$ cat config.mk
export PLATFORM = ihp-sg13g2
export DESIGN_NAME = ramb16_s4_ctrl
export DESIGN_NICKNAME = d
export VERILOG_FILES = /design/src/rtl/ramb16_s4_ctrl_pkg.sv /design/src/rtl/ramb16_s4_ctrl_rspq.sv /design/src/rtl/ramb16_s4_ctrl.sv
export SDC_FILE = /design/constraint.sdc
export NUM_CORES = 1
export LEC_CHECK = 0
export BUFFER_PORTS_ARGS = -buffer_cell sg13g2_buf_2
export CORE_ASPECT_RATIO = 1.2
export CORE_MARGIN = 17
export CORE_UTILIZATION = 49
export CTS_CLUSTER_DIAMETER = 30
export CTS_CLUSTER_SIZE = 7
export DETAILED_ROUTE_END_ITERATION = 10
export GPL_TIMING_DRIVEN = 0
export PLACE_DENSITY = 0.82
export SKIP_LAST_GASP = 1
export SLEW_MARGIN = 30
export SYNTH_ARGS = -nofsm -noshare
export SYNTH_HDL_FRONTEND = slang
export SYNTH_SLANG_ARGS = --single-unit
$ cat constraint.sdc
create_clock -name clk_i -period 0.9 [get_ports clk_i]
set_input_delay 0.135 -clock clk_i [delete_from_list [all_inputs] [get_ports clk_i]]
set_output_delay 0.135 -clock clk_i [all_outputs]
set_load 0.01 [all_outputs]
$ cat src/rtl/ramb16_s4_ctrl_pkg.sv
// Shared sizes, RAM port bundle and fill FSM state for the RAMB16 S4 port controller.
package ramb16_s4_ctrl_pkg;
   localparam int ADDR_W     = 12;
   localparam int DATA_W     = 4;
   localparam int DEPTH      = 4096;
   localparam int RSPQ_DEPTH = 4;
   localparam int CNT_W      = $clog2(RSPQ_DEPTH + 1);

   typedef enum logic {
      IDLE = 1'b0,
      FILL = 1'b1
   } fill_state_e;

   typedef struct packed {
      logic              en;
      logic              we;
      logic [ADDR_W-1:0] addr;
      logic [DATA_W-1:0] di;
   } ram_port_t;
endpackage

$ cat src/rtl/ramb16_s4_ctrl_rspq.sv
// In-order read-response queue, RSPQ_DEPTH entries, registered storage and head.
// Latency: pushed data is visible at the head the cycle after the push.
// Backpressure: none internally; the caller's credit rule keeps pushes within capacity.
module ramb16_s4_ctrl_rspq
   import ramb16_s4_ctrl_pkg::*;
(
   input  logic              clk_i,
   input  logic              rst_i,
   input  logic              push_i,
   input  logic [DATA_W-1:0] push_dat_i,
   input  logic              pop_i,
   output logic [CNT_W-1:0]  count_o,
   output logic [DATA_W-1:0] head_dat_o
);
   localparam int PTR_W = $clog2(RSPQ_DEPTH);

   logic [DATA_W-1:0] mem_q [RSPQ_DEPTH];
   logic [PTR_W-1:0]  wr_ptr_q, rd_ptr_q;
   logic [CNT_W-1:0]  count_q;

   always_ff @(posedge clk_i) begin
      if (rst_i) begin
         for (int i = 0; i < RSPQ_DEPTH; i++) mem_q[i] <= '0;
         wr_ptr_q <= '0;
         rd_ptr_q <= '0;
         count_q  <= '0;
      end else begin
         if (push_i) begin
            mem_q[wr_ptr_q] <= push_dat_i;
            wr_ptr_q        <= wr_ptr_q + 1'b1;
         end
         if (pop_i) rd_ptr_q <= rd_ptr_q + 1'b1;
         // A simultaneous push and pop leaves the occupancy unchanged, even when full.
         if (push_i && !pop_i)      count_q <= count_q + 1'b1;
         else if (pop_i && !push_i) count_q <= count_q - 1'b1;
      end
   end

   assign count_o    = count_q;
   assign head_dat_o = mem_q[rd_ptr_q];

   a_no_overflow: assert property (@(posedge clk_i) disable iff (rst_i)
      !(push_i && !pop_i && (int'(count_q) == RSPQ_DEPTH)));
   a_no_underflow: assert property (@(posedge clk_i) disable iff (rst_i)
      !(pop_i && (count_q == '0)));
endmodule

$ cat src/rtl/ramb16_s4_ctrl.sv
// RAMB16 S4 port controller: request stream to EN/WE/ADDR/DI, in-order read responses; fill engine if RAMB16_S4_CTRL_FILL_EN.
// Latency: read response 2 cycles after accept (empty queue); write commits 1 cycle after accept.
// Backpressure: REQ_READY low while filling or when queued plus in-flight reads reach RSPQ_DEPTH.
module ramb16_s4_ctrl
   import ramb16_s4_ctrl_pkg::*;
#(
   parameter logic [DATA_W-1:0] FILL_VAL = 4'h0
) (
   input  logic              clk_i,
   input  logic              rst_i,
   input  logic              req_vld_i,
   output logic              req_rdy_o,
   input  logic              req_we_i,
   input  logic [ADDR_W-1:0] req_addr_i,
   input  logic [DATA_W-1:0] req_dat_i,
   output logic              rsp_vld_o,
   input  logic              rsp_rdy_i,
   output logic [DATA_W-1:0] rsp_dat_o,
   output logic              ram_en_o,
   output logic              ram_we_o,
   output logic              ram_ssr_o,
   output logic [ADDR_W-1:0] ram_addr_o,
   output logic [DATA_W-1:0] ram_di_o,
   input  logic [DATA_W-1:0] ram_do_i,
   input  logic              fill_start_i,
   output logic              fill_busy_o
);
   ram_port_t         port_q, port_d;
   logic              rd_p1_q, rd_p1_d, rd_p2_q;
   logic [CNT_W-1:0]  q_count;
   logic              credit_ok, req_acc, rsp_pop;
   logic              fill_wr;
   logic [ADDR_W-1:0] fill_addr;

   assign credit_ok = (int'(q_count) + int'(rd_p1_q) + int'(rd_p2_q)) < RSPQ_DEPTH;

`ifdef RAMB16_S4_CTRL_FILL_EN
   localparam logic [ADDR_W-1:0] LAST_ADDR = ADDR_W'(DEPTH - 1);

   fill_state_e       state_q, state_d;
   logic [ADDR_W-1:0] fill_cnt_q, fill_cnt_d;

   always_ff @(posedge clk_i) begin
      if (rst_i) begin
         state_q    <= IDLE;
         fill_cnt_q <= '0;
      end else begin
         state_q    <= state_d;
         fill_cnt_q <= fill_cnt_d;
      end
   end

   // fill_cnt_q is the address being written in the current cycle.
   always_comb begin
      state_d    = state_q;
      fill_cnt_d = fill_cnt_q;
      if (state_q == IDLE) begin
         if (fill_start_i) begin
            state_d    = FILL;
            fill_cnt_d = '0;
         end
      end else if (fill_cnt_q == LAST_ADDR) begin
         state_d = IDLE;
      end else begin
         fill_cnt_d = fill_cnt_q + 1'b1;
      end
   end

   assign fill_wr     = (state_d == FILL);
   assign fill_addr   = fill_cnt_d;
   assign fill_busy_o = (state_q == FILL);
   assign req_rdy_o   = !fill_busy_o && !fill_start_i && credit_ok;
`else
   logic unused_fill_start;
   assign unused_fill_start = fill_start_i;
   assign fill_wr           = 1'b0;
   assign fill_addr         = '0;
   assign fill_busy_o       = 1'b0;
   assign req_rdy_o         = credit_ok;
`endif

   assign req_acc = req_vld_i && req_rdy_o;

   always_comb begin
      port_d    = port_q;
      port_d.en = 1'b0;
      port_d.we = 1'b0;
      rd_p1_d   = 1'b0;
      if (req_acc) begin
         port_d  = '{en: 1'b1, we: req_we_i, addr: req_addr_i, di: req_dat_i};
         rd_p1_d = !req_we_i;
      end else if (fill_wr) begin
         port_d  = '{en: 1'b1, we: 1'b1, addr: fill_addr, di: FILL_VAL};
      end
   end

   always_ff @(posedge clk_i) begin
      if (rst_i) begin
         port_q  <= '0;
         rd_p1_q <= 1'b0;
         rd_p2_q <= 1'b0;
      end else begin
         port_q  <= port_d;
         rd_p1_q <= rd_p1_d;
         rd_p2_q <= rd_p1_q;
      end
   end

   assign rsp_vld_o = (q_count != '0);
   assign rsp_pop   = rsp_vld_o && rsp_rdy_i;

   ramb16_s4_ctrl_rspq u_rspq (
      .clk_i      (clk_i),
      .rst_i      (rst_i),
      .push_i     (rd_p2_q),
      .push_dat_i (ram_do_i),
      .pop_i      (rsp_pop),
      .count_o    (q_count),
      .head_dat_o (rsp_dat_o)
   );

   assign ram_en_o   = port_q.en;
   assign ram_we_o   = port_q.we;
   assign ram_ssr_o  = 1'b0;
   assign ram_addr_o = port_q.addr;
   assign ram_di_o   = port_q.di;
endmodule

## After elaboration in Yosys (flattened, before gate mapping)

Memories as Yosys holds them, arrays and structs flattened. A register that Yosys moved wholly into a read port is not among the register bits.
Index checks and enable logic that the tools add are counted.

- Bits of input ports: 26
- Memories kept: 1
- Logic and storage cells: 42
- Bits in writable memories: 16
- Register bits: 27
- Output and inout bits: 26

- Add/subtract/negate cells: 6
- Bitwise logic cells: 1
- Reduce and logical (&&, ||, !) cells: 11
- Magnitude comparators: 1
- Muxes and demuxes: 13

Memories:

| name | depth | bits a word | rd ports | clocked after memory_dff | wr ports | RTL line | RTL |
|---|---|---|---|---|---|---|---|
| u_rspq.mem_q | 4 | 4 | 1 | 1 | 4 | ramb16_s4_ctrl_rspq.sv:17 | `logic [DATA_W-1:0] mem_q [RSPQ_DEPTH];` |

Operators with widths:

| kind | number |
|---|---|
| 18-bit 2-to-1 mux | 1 |
| 1-bit 2-to-1 mux | 6 |
| 2-bit 2-to-1 mux | 3 |
| 3-bit 2-to-1 mux | 2 |
| 4-bit by 1-bit adder with 5-bit output | 1 |
| 5-bit by 3-bit less-than comparator with 1-bit output (second input constant) | 1 |
| 2-bit by 1-bit adder with 2-bit output (second input constant) | 2 |
| 3-bit by 1-bit adder with 4-bit output | 1 |
| 1-bit logical AND | 4 |
| 4-bit 2-to-1 mux | 1 |
| 4-bit OR reduction | 1 |
| 3-bit by 1-bit adder with 3-bit output (second input constant) | 1 |
| 1-bit zero test | 3 |
| 3-bit nonzero test | 1 |
| 3-bit by 1-bit subtractor with 3-bit output (second input constant) | 1 |
| 2-bit nonzero test | 1 |
| 2-bit OR reduction | 1 |
| 1-bit inverter | 1 |

## Depth between registers and ports, before layout

Gate-level depths: netlist (run 1).

- Depth after elaboration: 6
- Gate-level depth with buffers: 7
- Gate-level depth less buffers: 4

## Cells and area by module

From an unflattened synthesis (run 1), not the netlist that was laid out.

- Cell total of the unflattened synthesis: 205
- Area, all modules: 4100.5 um2

Modules (own cells, without submodules):

| module | sequential area each (um2) | cells an instance | times used | area each (um2) |
|---|---|---|---|---|
| ramb16_s4_ctrl_rspq | 1224.7 | 113 | 1 | 2255.3 |
| ramb16_s4_ctrl | 979.8 | 92 | 1 | 1845.2 |

## Worst setup path before layout (run 1)

No wires, ideal clock.

- Path type: register to register
- Start point: register u_rspq.count_q[1] (netlist: u_rspq.count_o[1])
- End point: register port_q (netlist bit ram_di_o[0])
- Required time: 0.774 ns
- Arrival: 0.826 ns
- Buffers on the path: 3
- Setup time: 0.126 ns
- Clock period less this slack: 0.952 ns
- Stages on the path, launching flop included: 8
- Setup slack: -0.052 ns
- Path through: dfrbpq_1 > buf_8 > and2_1 > a221oi_1 > buf_4 > buf_4 > nand2b_1 > a21oi_1

- Cells in the longest elaborated chain, start to end: 4

RTL lines:

| element | RTL line | RTL |
|---|---|---|
| start: declaration | ramb16_s4_ctrl_rspq.sv:19 | `logic [CNT_W-1:0] count_q;` |
| start signal: assignment | ramb16_s4_ctrl_rspq.sv:34 | `if (push_i && !pop_i) count_q <= count_q + 1'b1;` |
| start signal: assignment | ramb16_s4_ctrl_rspq.sv:35 | `else if (pop_i && !push_i) count_q <= count_q - 1'b1;` |
| 3-bit by 1-bit adder with 4-bit output | ramb16_s4_ctrl.sv:35 | `assign credit_ok = (int'(q_count) + int'(rd_p1_q) + int'(rd_p2_q)) < RSPQ_DEPTH;` |
| 4-bit by 1-bit adder with 5-bit output | ramb16_s4_ctrl.sv:35 |  |
| 5-bit by 3-bit less-than comparator with 1-bit output | ramb16_s4_ctrl.sv:35 |  |
| 1-bit logical AND | ramb16_s4_ctrl.sv:82 | `assign req_acc = req_vld_i && req_rdy_o;` |
| end signal: assignment | ramb16_s4_ctrl.sv:103 | `port_q <= port_d;` |
| end: declaration | ramb16_s4_ctrl.sv:28 | `ram_port_t port_q, port_d;` |

Every way passes these cells.
A chain may end at the register's enable or synchronous reset.

## Worst setup path in the final report (run 1)

- Start point: register u_rspq.count_q[0] (netlist: u_rspq.count_o[0])
- End point: register port_q (netlist bit ram_addr_o[10])

Same word-level chain as after synthesis.

==> impl_results.rst, run 1 <==
.. list-table::
   :header-rows: 1

   * - Metric
     - Value
   * - CTS tree
     - done
   * - Number of antenna cells inserted
     - 0
   * - Io pins
     - 52
   * - Final Hold Vio Count
     - 0
   * - Overall overflow remaining after global route
     - 0
   * - Peak Freq
     - 0.986 GHz
   * - Antenna-violating nets left
     - 0
   * - Setup repair after global routing missed its margin
     - true
   * - Well-tap cell count
     - 0
   * - Initial antenna violation count
     - 0
   * - Violations in the final reports
     - setup timing
   * - X dimension of the die
     - 115 µm
   * - Detailed-routing wirelength on Metal2
     - 4360 µm
   * - Min setup slack post-route
     - -0.114 ns
   * - Combined global-route utilization of all metal layers
     - 7.00%
   * - Core utilization of the finished layout
     - between 60% and 70%
   * - Static Leak
     - roughly 190 nW
   * - Yosys top cell by area
     - dfrbpq_1
   * - DRT Pass-1 Iters
     - 4
   * - Final number of max-transition violations
     - 0
   * - CTS root buf
     - buf_4
   * - Vias per std cell
     - 5.11
   * - Dpl ws
     - -0.420 ns
   * - Simple logic cell fraction of the synthesized area
     - between 10% and 20%
   * - Data arrival at the endpoint of the critical path
     - 1.13 ns
   * - Clk sink count
     - 45
   * - Layout Nets
     - 359
   * - Cell area after technology mapping
     - 3850 µm²
   * - IO buf count
     - 47
   * - Die Span Y
     - 131 µm
   * - Remaining max-slew budget at the tightest pin
     - just over 90%
   * - Crit end category
     - flop
   * - Core outline area
     - 7620 µm²
   * - Final min period
     - 1.01 ns
   * - Sum of routed wire length over all layers
     - 7550 µm
   * - Largest family of logic cells by synthesized area
     - simple AND/OR/NAND/NOR gates
   * - Clock-pin slew reported for the worst setup and hold paths after clock tree synthesis
     - 0.05 ns
   * - Warning count from the yosys run
     - 1
   * - Layout Area Growth over Synthesis
     - 37.1%
   * - Summed area of non-filler cells in the final layout
     - roughly 5300 µm²
   * - Number of CTS-inserted buffers
     - 9
   * - Fraction of final layout cells sized beyond drive strength 1
     - between 30% and 40%
   * - Critical Path Fanout Max
     - 8
   * - Ranking of synthesized cells by instance count
     - dfrbpq_1, nand2_1, a21oi_1
   * - Max-fanout violation count
     - 0
   * - First-iteration detailed-routing DRC count
     - 124
   * - Period utilization
     - 113%
   * - Gp weighted congestion
     - 0.541
   * - Hold Crit Class
     - in2reg
   * - Worst clock skew on the final layout
     - ~0.0075 ns
   * - Post-Synthesis Mean Instance Area
     - approximately 19 µm²
   * - Main flop type after synthesis
     - dfrbpq_1
   * - Multiplexer area fraction after synthesis
     - 5.84%
   * - Estimated wirelength of the detail-placed design
     - 5290 µm
   * - Critical path data required time
     - 1.01 ns
   * - Final Power
     - 4.05 mW
   * - Total vias in the final route
     - 1728
   * - Drt drc
     - 0
   * - Worst setup path class
     - reg2reg
   * - Clock latency on the worst-skew pair
     - about 0.23 ns
   * - Number of buffers on the longest clock path
     - 2
   * - Synthesis-stage register bit count
     - 45
   * - XOR/XNOR share of the synthesized area
     - under 10%
   * - CP startpoint kind
     - flop
   * - Routed Metal3 length
     - 3010 µm
   * - Instance area at placement
     - 4690 µm²
   * - Proportion of synthesized chip area in sequential cells
     - 57.2%
   * - Share of the synthesized area in compound gates (AO/OA/AOI/OAI)
     - under 10%
   * - Slew @ Worst Pin
     - 0.228 ns
   * - Library cells used by synthesis
     - 31
   * - Final number of setup-violating endpoints
     - 26
   * - Via count of the first global-routing pass
     - between 1.5k and 2k
   * - Detailed-route wire length per cell
     - 22.3 µm
   * - Worst supply voltage drop on vdd
     - just over 9 mV
   * - PwrDens
     - 766 nW/µm²
   * - H-tree depth
     - 3
   * - Top cell type's share of synthesized area
     - 57.2%
   * - Leading cell type by number of instances after synthesis
     - dfrbpq_1
   * - Instance count of the mapped netlist
     - 205
   * - Count of maximum capacitance violations
     - 0
   * - Number of cell rows
     - 25
   * - Top cells by area in the synthesized netlist
     - dfrbpq_1, a21oi_1, nand2_1
   * - Maximum number of pins on one net before global-route repair
     - 9
   * - Metal4 routed WL
     - approximately 180 µm
   * - Run status
     - finished, violations left
   * - Global-route wire length before repair
     - 11500 µm
   * - Die Area
     - roughly 15000 µm²
   * - Initial cell density of the core
     - 50.6%
## per-stage QoR
stage / instances / hold slack, ns / TNS [ns]
detailed placement: 307 / 0.254 / -9.13
global placement: 297 / 0.253 / -2.06
CTS: 332 / 0.00853 / -3.47
global route: 338 / 0.000510 / -3.95
finish: 338 / 0.0192 / -2.27
floorplan: 250 / 0.188 / -0.205
## sequential cells by signal (all words and copies together), names as in the netlist, named ones only
register	cells
u_rspq.mem_q	16
ram_addr_o	12
ram_di_o	4
u_rspq.count_o	3
u_rspq.rd_ptr_q	2
u_rspq.wr_ptr_q	2
ram_en_o	1
ram_we_o	1
rd_p1_q	1
rd_p2_q	1
## where the power goes
| part | switching (mW) | total, mW | internal, mW |
|---|---|---|---|
| Clock | 0.464 | 0.891 | 0.427 |
| Combinational | 0.161 | 0.354 | 0.194 |
| Sequential | 0.0273 | 2.80 | 2.77 |
| Total | 0.652 | 4.05 | 3.39 |
## layer usage
layer	part of all wire [%]	track usage [%]
Metal2	58	18.0
Metal4	2.4	0.121
Metal3	40	10.5
Metal5	0	0
## kinds of logic after synthesis
logic type	Yosys count
multiplexers	8
AO/OA/AOI/OAI	40
AND/OR/NAND/NOR	88
flip-flops	45
XOR/XNOR	6
buffers and inverters	16
other	2
## worst max-delay path: stages, from the launching register on
cell and delay [ns]:
dfrbpq_2 0.20, or2_1 0.11, a221oi_1 0.15, buf_4 0.15
buf_8 0.08, buf_16 0.07, nand2b_1 0.08, a21oi_1 0.06
## final timing paths
| check | startpoint | endpoint | slack [ns] | depth (start not counted) |
|---|---|---|---|---|
| worst max-delay path | u_rspq.count_o[0] | ram_addr_o[10] | -0.11 | 7 |
| worst min-delay path | req_we_i | rd_p1_q | 0.02 | 2 |
| worst max register to register | u_rspq.count_o[0] | ram_addr_o[10] | -0.11 | 7 |
| worst min register to register | rd_p1_q | rd_p2_q | 0.28 | 1 |
## timing repair
action / 4_1_cts / 5_1_grt
hold buffers: 0 / 0
setup buffers: 12 / 7
pin swaps: 17 / 22
endpoints found under the setup margin: 44 / 49
gates resized for setup: 32 / 22
## cell type report
class	count	area [µm²]
fillers	331	2340
tie cells	47	341
inverters	1	5.44
repair buffers	75	838
clock inverters	3	16.3
plain buffers	12	176
multi-input cells	142	1530
flip-flops and latches	45	2220
clock buffers	13	160
## layout by cell type (no fill, tap or decap)
| cell type | synthesis | final |
|---|---|---|
| dfrbpq_1 | 45 | 39 |
| mux4_1 | 4 | 4 |
| buf_4 | 2 | 13 |
| or2_1 | 1 | 1 |
| or3_1 | 1 | 1 |
| nor2b_1 | 9 | 9 |
| nand3b_1 | 1 | 1 |
| inv_1 | 1 | 4 |
| and3_1 | 1 | 1 |
| nor2_1 | 8 | 7 |
| nand2_2 | 0 | 14 |
| buf_2 | 2 | 51 |
| buf_1 | 7 | 24 |
| nor3_1 | 1 | 1 |
| and4_1 | 1 | 1 |
| nand3_1 | 2 | 2 |
| tiehi | 1 | 45 |
| nand2b_1 | 21 | 21 |
| a21oi_2 | 0 | 7 |
| and2_1 | 4 | 4 |
| xnor2_1 | 3 | 3 |
| mux2_1 | 4 | 4 |
| nor4_1 | 1 | 1 |
| buf_8 | 4 | 9 |
| o21ai_1 | 5 | 5 |
| nor2_2 | 0 | 1 |
| nor2b_2 | 1 | 1 |
| tielo | 1 | 2 |
| a21oi_1 | 32 | 25 |
| nor3_2 | 1 | 1 |
| nand2_1 | 35 | 21 |
| a221oi_1 | 2 | 2 |
| a22oi_1 | 1 | 1 |
| dfrbpq_2 | 0 | 6 |
| xor2_1 | 3 | 3 |
| buf_16 | 0 | 3 |
Power figures use the tool's default switching activity.
==> run 2: changes to the inputs <==
--- a/config.mk
+++ b/config.mk
@@ -6,7 +6,6 @@
 export NUM_CORES = 1
 export LEC_CHECK = 0
 export BUFFER_PORTS_ARGS = -buffer_cell sg13g2_buf_2
-export CORE_ASPECT_RATIO = 1.2
 export CORE_MARGIN = 17
 export CORE_UTILIZATION = 49
 export CTS_CLUSTER_DIAMETER = 30
==> impl_results.rst, run 2 (same netlist as run 1, synthesis figures left out) <==
.. list-table::
   :header-rows: 1

   * - Metric
     - Value
   * - H-tree depth
     - 3 (unchanged)
   * - Routed Metal3 length
     - 3200 µm (was 3010 µm)
   * - CTS root buf
     - buf_4 (unchanged)
   * - PwrDens
     - 767 nW/µm² (was 766 nW/µm²)
   * - Static Leak
     - 163 nW (was 186 nW)
   * - Layout Nets
     - 359 (unchanged)
   * - Maximum number of pins on one net before global-route repair
     - 9 (unchanged)
   * - Worst reg2reg path depth
     - 7 (unchanged)
   * - Via count of the first global-routing pass
     - 1786 (was 1812)
   * - Run status
     - finished, violations left (unchanged)
   * - Buffer and inverter count on the worst path
     - 3 (unchanged)
   * - Sum of routed wire length over all layers
     - 7990 µm (was 7550 µm)
   * - Data arrival at the endpoint of the critical path
     - 1.23 ns (was 1.13 ns)
   * - Number of fillers in the final layout
     - 336 (was 331)
   * - Dpl ws
     - -0.434 ns (was -0.420 ns)
   * - Period utilization
     - 125% (was 113%)
   * - Initial cell density of the core
     - 52.5% (was 50.6%)
   * - Number of cells on the critical path
     - 7 (unchanged)
   * - Worst reg2reg endpoint
     - ram_addr_o[6] (was ram_addr_o[10])
   * - Min setup slack post-route
     - -0.222 ns (was -0.114 ns)
   * - Total vias in the final route
     - 1772 (was 1728)
   * - Critical Path Fanout Max
     - 8 (unchanged)
   * - Vias per std cell
     - 5.24 (was 5.11)
   * - Initial antenna violation count
     - 0 (unchanged)
   * - Well-tap cell count
     - 0 (unchanged)
   * - Leading cell type in the layout, fill and taps excluded
     - buf_2 (unchanged)
   * - Core outline area
     - 7340 µm² (was 7620 µm²)
   * - Final number of max-transition violations
     - 0 (unchanged)
   * - Count of maximum capacitance violations
     - 0 (unchanged)
   * - Layout Area Growth over Synthesis
     - 37.2% (was 37.1%)
   * - Number of CTS-inserted buffers
     - 9 (unchanged)
   * - Summed area of non-filler cells in the final layout
     - 5290 µm² (was 5280 µm²)
   * - Clk sink count
     - 45 (unchanged)
   * - CP startpoint kind
     - flop (unchanged)
   * - X dimension of the die
     - 123 µm (was 115 µm)
   * - Worst clock skew on the final layout
     - 0.00585 ns (was 0.00753 ns)
   * - Remaining max-slew budget at the tightest pin
     - 91.6% (was 90.9%)
   * - Endpoint of the most critical setup path
     - ram_addr_o[6] (was ram_addr_o[10])
   * - Max-fanout violation count
     - 0 (unchanged)
   * - Worst path cell trace
     - or2_1, a221oi_1, buf_4, buf_8, buf_16, nand2b_2, a21oi_2 (was or2_1, a221oi_1, buf_4, buf_8, buf_16, nand2b_1, a21oi_1)
   * - Largest reg by FF count
     - u_rspq.mem_q (unchanged)
   * - Violations in the final reports
     - setup timing (unchanged)
   * - Beginning of the worst register-to-register path
     - u_rspq.count_o[0] (unchanged)
   * - Hold Crit Class
     - in2reg (unchanged)
   * - Peak Freq
     - 0.892 GHz (was 0.986 GHz)
   * - Number of cell rows
     - 22 (was 25)
   * - Sequential Area
     - 2220 µm² (about the same)
   * - Estimated wirelength of the detail-placed design
     - 5330 µm (was 5290 µm)
   * - Final Hold Vio Count
     - 0 (unchanged)
   * - Die Span Y
     - 123 µm (was 131 µm)
   * - Most frequent cells in the layout
     - buf_2, tiehi, dfrbpq_1 (unchanged)
   * - CTS tree
     - done (unchanged)
   * - Number of antenna cells inserted
     - 0 (unchanged)
   * - Clock-pin slew reported for the worst setup and hold paths after clock tree synthesis
     - 0.05 ns (about the same)
   * - Die Area
     - 15100 µm² (about the same)
   * - IO buf count
     - 47 (unchanged)
   * - Metal4 routed WL
     - 398 µm (was 184 µm)
   * - Number of buffers on the longest clock path
     - 2 (unchanged)
   * - Worst supply voltage drop on vdd
     - 6.29 mV (was 9.06 mV)
   * - Detailed-routing wirelength on Metal2
     - 4400 µm (was 4360 µm)
   * - First-iteration detailed-routing DRC count
     - 97 (was 124)
   * - Setup slack of the most critical reg-to-reg path
     - -0.22 ns (was -0.11 ns)
   * - Instance area at placement
     - 4690 µm² (unchanged)
   * - Launching element of the worst setup path
     - u_rspq.count_o[0] (unchanged)
   * - Io pins
     - 52 (unchanged)
   * - CP delay by family, top
     - buffers and inverters (unchanged)
   * - Global-route wire length before repair
     - 11600 µm (was 11500 µm)
   * - Largest register FFs
     - 16 (unchanged)
   * - Overall overflow remaining after global route
     - 0 (unchanged)
   * - Final min period
     - 1.12 ns (was 1.01 ns)
   * - Area occupied by multi-input gates
     - 1550 µm² (was 1530 µm²)
   * - Gp weighted congestion
     - 0.514 (was 0.541)
   * - Worst setup path class
     - reg2reg (unchanged)
   * - Core utilization of the finished layout
     - 72.0% (was 69.3%)
   * - Final number of setup-violating endpoints
     - 28 (was 26)
   * - DRT Pass-1 Iters
     - 4 (unchanged)
   * - Antenna-violating nets left
     - 0 (unchanged)
   * - Setup repair after global routing missed its margin
     - true (unchanged)
   * - Delay contributed by the slowest stage of the critical path
     - 0.20 ns (about the same)
   * - Slowest-stage cell, CP
     - dfrbpq_2 (unchanged)
   * - Combined global-route utilization of all metal layers
     - 6.85% (was 7.00%)
   * - Clock latency on the worst-skew pair
     - 0.23 ns (about the same)
   * - Fraction of final layout cells sized beyond drive strength 1
     - 32.8% (was 31.4%)
   * - Detailed-route wire length per cell
     - 23.6 µm (was 22.3 µm)
   * - Critical path data required time
     - 1.01 ns (about the same)
   * - Slew @ Worst Pin
     - 0.210 ns (was 0.228 ns)
   * - Drt drc
     - 0 (unchanged)
   * - Final Power
     - 4.06 mW (was 4.05 mW)
   * - Crit end category
     - flop (unchanged)
[run 2: cell count changes in the layout (fill, tap and decap cells not counted), moves of 2 or more]
cell / change
buf_1: +3
nor2b_1: -3
nand2_2: +3
nor2b_2: +3
nand2_1: -3
buf_4: -2
[run 2: area by class of cell]
cell class / count / area share, %
timing repair buffer: 75 / 15.5
clock inverter: 3 / 0.309
sequential: 45 / 41.9
clock buffer: 13 / 3.02
inverter: 1 / 0.103
buffer: 12 / 3.33
multi-input combinational: 142 / 29.3
tie: 47 / 6.45
[run 2: timing repair]
action / 4_1_cts / 5_1_grt
pin swaps: 19 / 19
gates resized for setup: 34 / 26
hold buffers: 0 / 0
setup buffers: 10 / 9
endpoints found under the setup margin: 44 / 48
cloned: 0 / 0
[run 2: where the power goes]
part	internal [mW]	switching [mW]
logic	0.194	0.167
clock network	0.428	0.467
registers	2.77	0.0300
total	3.39	0.665
[run 2: worst min-delay path by stage]
stage / from / to / slack (ns) / cells after the start
3_5_place_dp: rst_i / ram_en_o / 0.27 / 2
4_1_cts: req_we_i / rd_p1_q / 0.02 / 2
5_1_grt: rst_i / u_rspq.count_o[2] / 0.01 / 2
2_1_floorplan: req_we_i / rd_p1_q / 0.19 / 1
3_3_place_gp: req_we_i / rd_p1_q / 0.25 / 2
6_report: rst_i / ram_en_o / 0.03 / 2
[run 2: routing by layer]
layer,GRT usage (%),up-vias,share of wire (%)
Metal1,-,941,-
Metal4,0,0,5.0
Metal5,0,-,0
Metal2,18.3,774,55
Metal3,10.1,57,40
[run 2: per-stage QoR]
stage | setup TNS [ns] | std cells | hold slack [ns]
4_1_cts | -3.06 | 330 | 0.0237
5_1_grt | -5.47 | 338 | 0.0129
3_5_place_dp | -9.53 | 307 | 0.267
2_1_floorplan | -0.205 | 250 | 0.188
3_3_place_gp | -2.08 | 297 | 0.253
6_report | -3.78 | 338 | 0.0326
==> run 3: changes to the inputs <==
--- a/config.mk
+++ b/config.mk
@@ -13,7 +13,6 @@
 export DETAILED_ROUTE_END_ITERATION = 10
 export GPL_TIMING_DRIVEN = 0
 export PLACE_DENSITY = 0.82
-export SKIP_LAST_GASP = 1
 export SLEW_MARGIN = 30
 export SYNTH_ARGS = -nofsm -noshare
 export SYNTH_HDL_FRONTEND = slang
==> impl_results.rst, run 3 (same netlist as run 1, synthesis figures left out) <==
.. list-table::
   :header-rows: 1

   * - Metric
     - Value
   * - First-iteration detailed-routing DRC count
     - 99 (was 97)
   * - Clock latency on the worst-skew pair
     - 0.23 ns (about the same)
   * - Core outline area
     - 7340 µm² (unchanged)
   * - Final Hold Vio Count
     - 0 (unchanged)
   * - Worst supply voltage drop on vdd
     - 6.93 mV (was 6.29 mV)
   * - Worst clock skew on the final layout
     - 0.00462 ns (was 0.00585 ns)
   * - Metal4 routed WL
     - 294 µm (was 398 µm)
   * - Drt drc
     - 0 (unchanged)
   * - Summed area of non-filler cells in the final layout
     - 5330 µm² (was 5290 µm²)
   * - Largest reg by FF count
     - u_rspq.mem_q (unchanged)
   * - Worst setup path class
     - reg2reg (unchanged)
   * - Critical path data required time
     - 1.01 ns (about the same)
   * - Highest routing layer actually used
     - Metal4 (unchanged)
   * - Total vias in the final route
     - 1795 (was 1772)
   * - Setup repair after global routing missed its margin
     - true (unchanged)
   * - Io pins
     - 52 (unchanged)
   * - Maximum number of pins on one net before global-route repair
     - 9 (unchanged)
   * - Clk sink count
     - 45 (unchanged)
   * - Launching element of the worst setup path
     - u_rspq.count_o[0] (unchanged)
   * - Crit end category
     - flop (unchanged)
   * - CTS root buf
     - buf_4 (unchanged)
   * - Initial cell density of the core
     - 52.5% (unchanged)
   * - Die Span Y
     - 123 µm (unchanged)
   * - Combined global-route utilization of all metal layers
     - 6.85% (unchanged)
   * - Most frequent cells in the layout
     - buf_2, tiehi, dfrbpq_1 (unchanged)
   * - Number of cell rows
     - 22 (unchanged)
   * - Vias per std cell
     - 5.31 (was 5.24)
   * - Final number of max-transition violations
     - 0 (unchanged)
   * - Detailed-routing wirelength on Metal2
     - 4700 µm (was 4400 µm)
   * - Well-tap cell count
     - 0 (unchanged)
   * - Number of CTS-inserted buffers
     - 9 (unchanged)
   * - CP startpoint kind
     - flop (unchanged)
   * - Global-route wire length before repair
     - 11600 µm (about the same)
   * - Number of buffers on the longest clock path
     - 2 (unchanged)
   * - Period utilization
     - 118% (was 125%)
   * - Number of fillers in the final layout
     - 325 (was 336)
   * - Beginning of the worst register-to-register path
     - u_rspq.count_o[0] (unchanged)
   * - Initial antenna violation count
     - 0 (unchanged)
   * - Instance area at placement
     - 4690 µm² (unchanged)
   * - Routed Metal3 length
     - 3250 µm (was 3200 µm)
   * - Layout Nets
     - 359 (unchanged)
   * - Number of antenna cells inserted
     - 0 (unchanged)
   * - Critical Path Fanout Max
     - 8 (unchanged)
   * - Final setup TNS
     - -2.78 ns (was -3.78 ns)
   * - Source of the worst hold timing path
     - rst_i (unchanged)
   * - Overall overflow remaining after global route
     - 0 (unchanged)
   * - DRT Pass-1 Iters
     - 4 (unchanged)
   * - CTS tree
     - done (unchanged)
   * - Leading cell type in the layout, fill and taps excluded
     - buf_2 (unchanged)
   * - Estimated wirelength of the detail-placed design
     - 5330 µm (unchanged)
   * - Layout Area Growth over Synthesis
     - 38.4% (was 37.2%)
   * - Data arrival at the endpoint of the critical path
     - 1.17 ns (was 1.23 ns)
   * - Violations in the final reports
     - setup timing (unchanged)
   * - H-tree depth
     - 3 (unchanged)
   * - Remaining max-slew budget at the tightest pin
     - 90.7% (was 91.6%)
   * - Static Leak
     - 164 nW (was 163 nW)
   * - Count of maximum capacitance violations
     - 0 (unchanged)
   * - Fraction of final layout cells sized beyond drive strength 1
     - 33.4% (was 32.8%)
   * - IO buf count
     - 47 (unchanged)
   * - X dimension of the die
     - 123 µm (unchanged)
   * - PwrDens
     - 763 nW/µm² (was 767 nW/µm²)
   * - Setup slack of the most critical reg-to-reg path
     - -0.16 ns (was -0.22 ns)
   * - Slew @ Worst Pin
     - 0.232 ns (was 0.210 ns)
   * - Peak Freq
     - 0.940 GHz (was 0.892 GHz)
   * - Min setup slack post-route
     - -0.164 ns (was -0.222 ns)
   * - Antenna-violating nets left
     - 0 (unchanged)
   * - Max-fanout violation count
     - 0 (unchanged)
   * - Hold Crit Class
     - in2reg (unchanged)
   * - Detailed-route wire length per cell
     - 24.4 µm (was 23.6 µm)
   * - Sum of routed wire length over all layers
     - 8240 µm (was 7990 µm)
   * - Die Area
     - 15100 µm² (unchanged)
   * - Largest register FFs
     - 16 (unchanged)
   * - Final min period
     - 1.06 ns (was 1.12 ns)
   * - Via count of the first global-routing pass
     - 1789 (was 1786)
   * - Gp weighted congestion
     - 0.514 (unchanged)
   * - Clock-pin slew reported for the worst setup and hold paths after clock tree synthesis
     - 0.05 ns (about the same)
   * - Final number of setup-violating endpoints
     - 27 (was 28)
   * - Run status
     - finished, violations left (unchanged)
run 3: cell count changes in the layout (fill, tap and decap cells not counted):
cell / previous run / this run
a21oi_1: 26 / 25
a21oi_2: 6 / 7
buf_1: 27 / 26
buf_16: 3 / 4
run 3: routing by layer:
| metal | track usage [%] | vias to the layer above |
|---|---|---|
| Metal1 | - | 941 |
| Metal2 | 18.3 | 809 |
| Metal3 | 10.1 | 45 |
| Metal4 | 0 | 0 |
| Metal5 | 0 | - |
run 3: metrics by stage:
stage,hold WS [ns],util [%],worst slack [ns],power (mW),std cells
after global placement,0.253,62.9,-0.113,3.10,297
after floorplan,0.188,-,-0.0139,3.00,250
after global routing,0.0149,72.6,-0.224,4.18,338
after CTS,0.0237,69.6,-0.159,4.03,330
final,0.0300,72.6,-0.164,4.07,338
after detailed placement,0.267,63.9,-0.434,3.12,307
run 3: area by class of cell:
cell class | count | area (µm²) | share of cell area, %
buffer | 12 | 176 | 3.30
clock buffer | 13 | 160 | 2.99
clock inverter | 3 | 16.3 | 0.306
inverter | 1 | 5.44 | 0.102
multi-input combinational | 142 | 1560 | 29.2
sequential | 45 | 2220 | 41.6
tie | 47 | 341 | 6.40
timing repair buffer | 75 | 860 | 16.1
run 3: power by group:
| group | internal (mW) | switching, mW |
|---|---|---|
| sequential | 2.77 | 0.0309 |
| combinational | 0.196 | 0.170 |
| clock | 0.428 | 0.473 |
run 3: path summary, 6_finish.rpt:
kind	endpoint	depth (start not counted)
setup / recovery	ram_addr_o[6]	7
hold / removal	ram_en_o	2
setup reg to reg	ram_addr_o[6]	7
hold reg to reg	rd_p2_q	1
run 3: worst max-delay path, cell delays in order, from the launching register on:
cell      delay [ns]
dfrbpq_2        0.21
or2_1           0.12
a221oi_1        0.15
buf_4           0.16
buf_8           0.09
buf_16          0.07
nand2b_2        0.09
a21oi_2         0.06
run 3: timing repair:
item	4_1_cts	5_1_grt
setup buffers	10	9
gates cloned	0	0
resized for setup	34	30
setup endpoints to repair	44	48
hold buffers	0	0
pin swaps	20	22
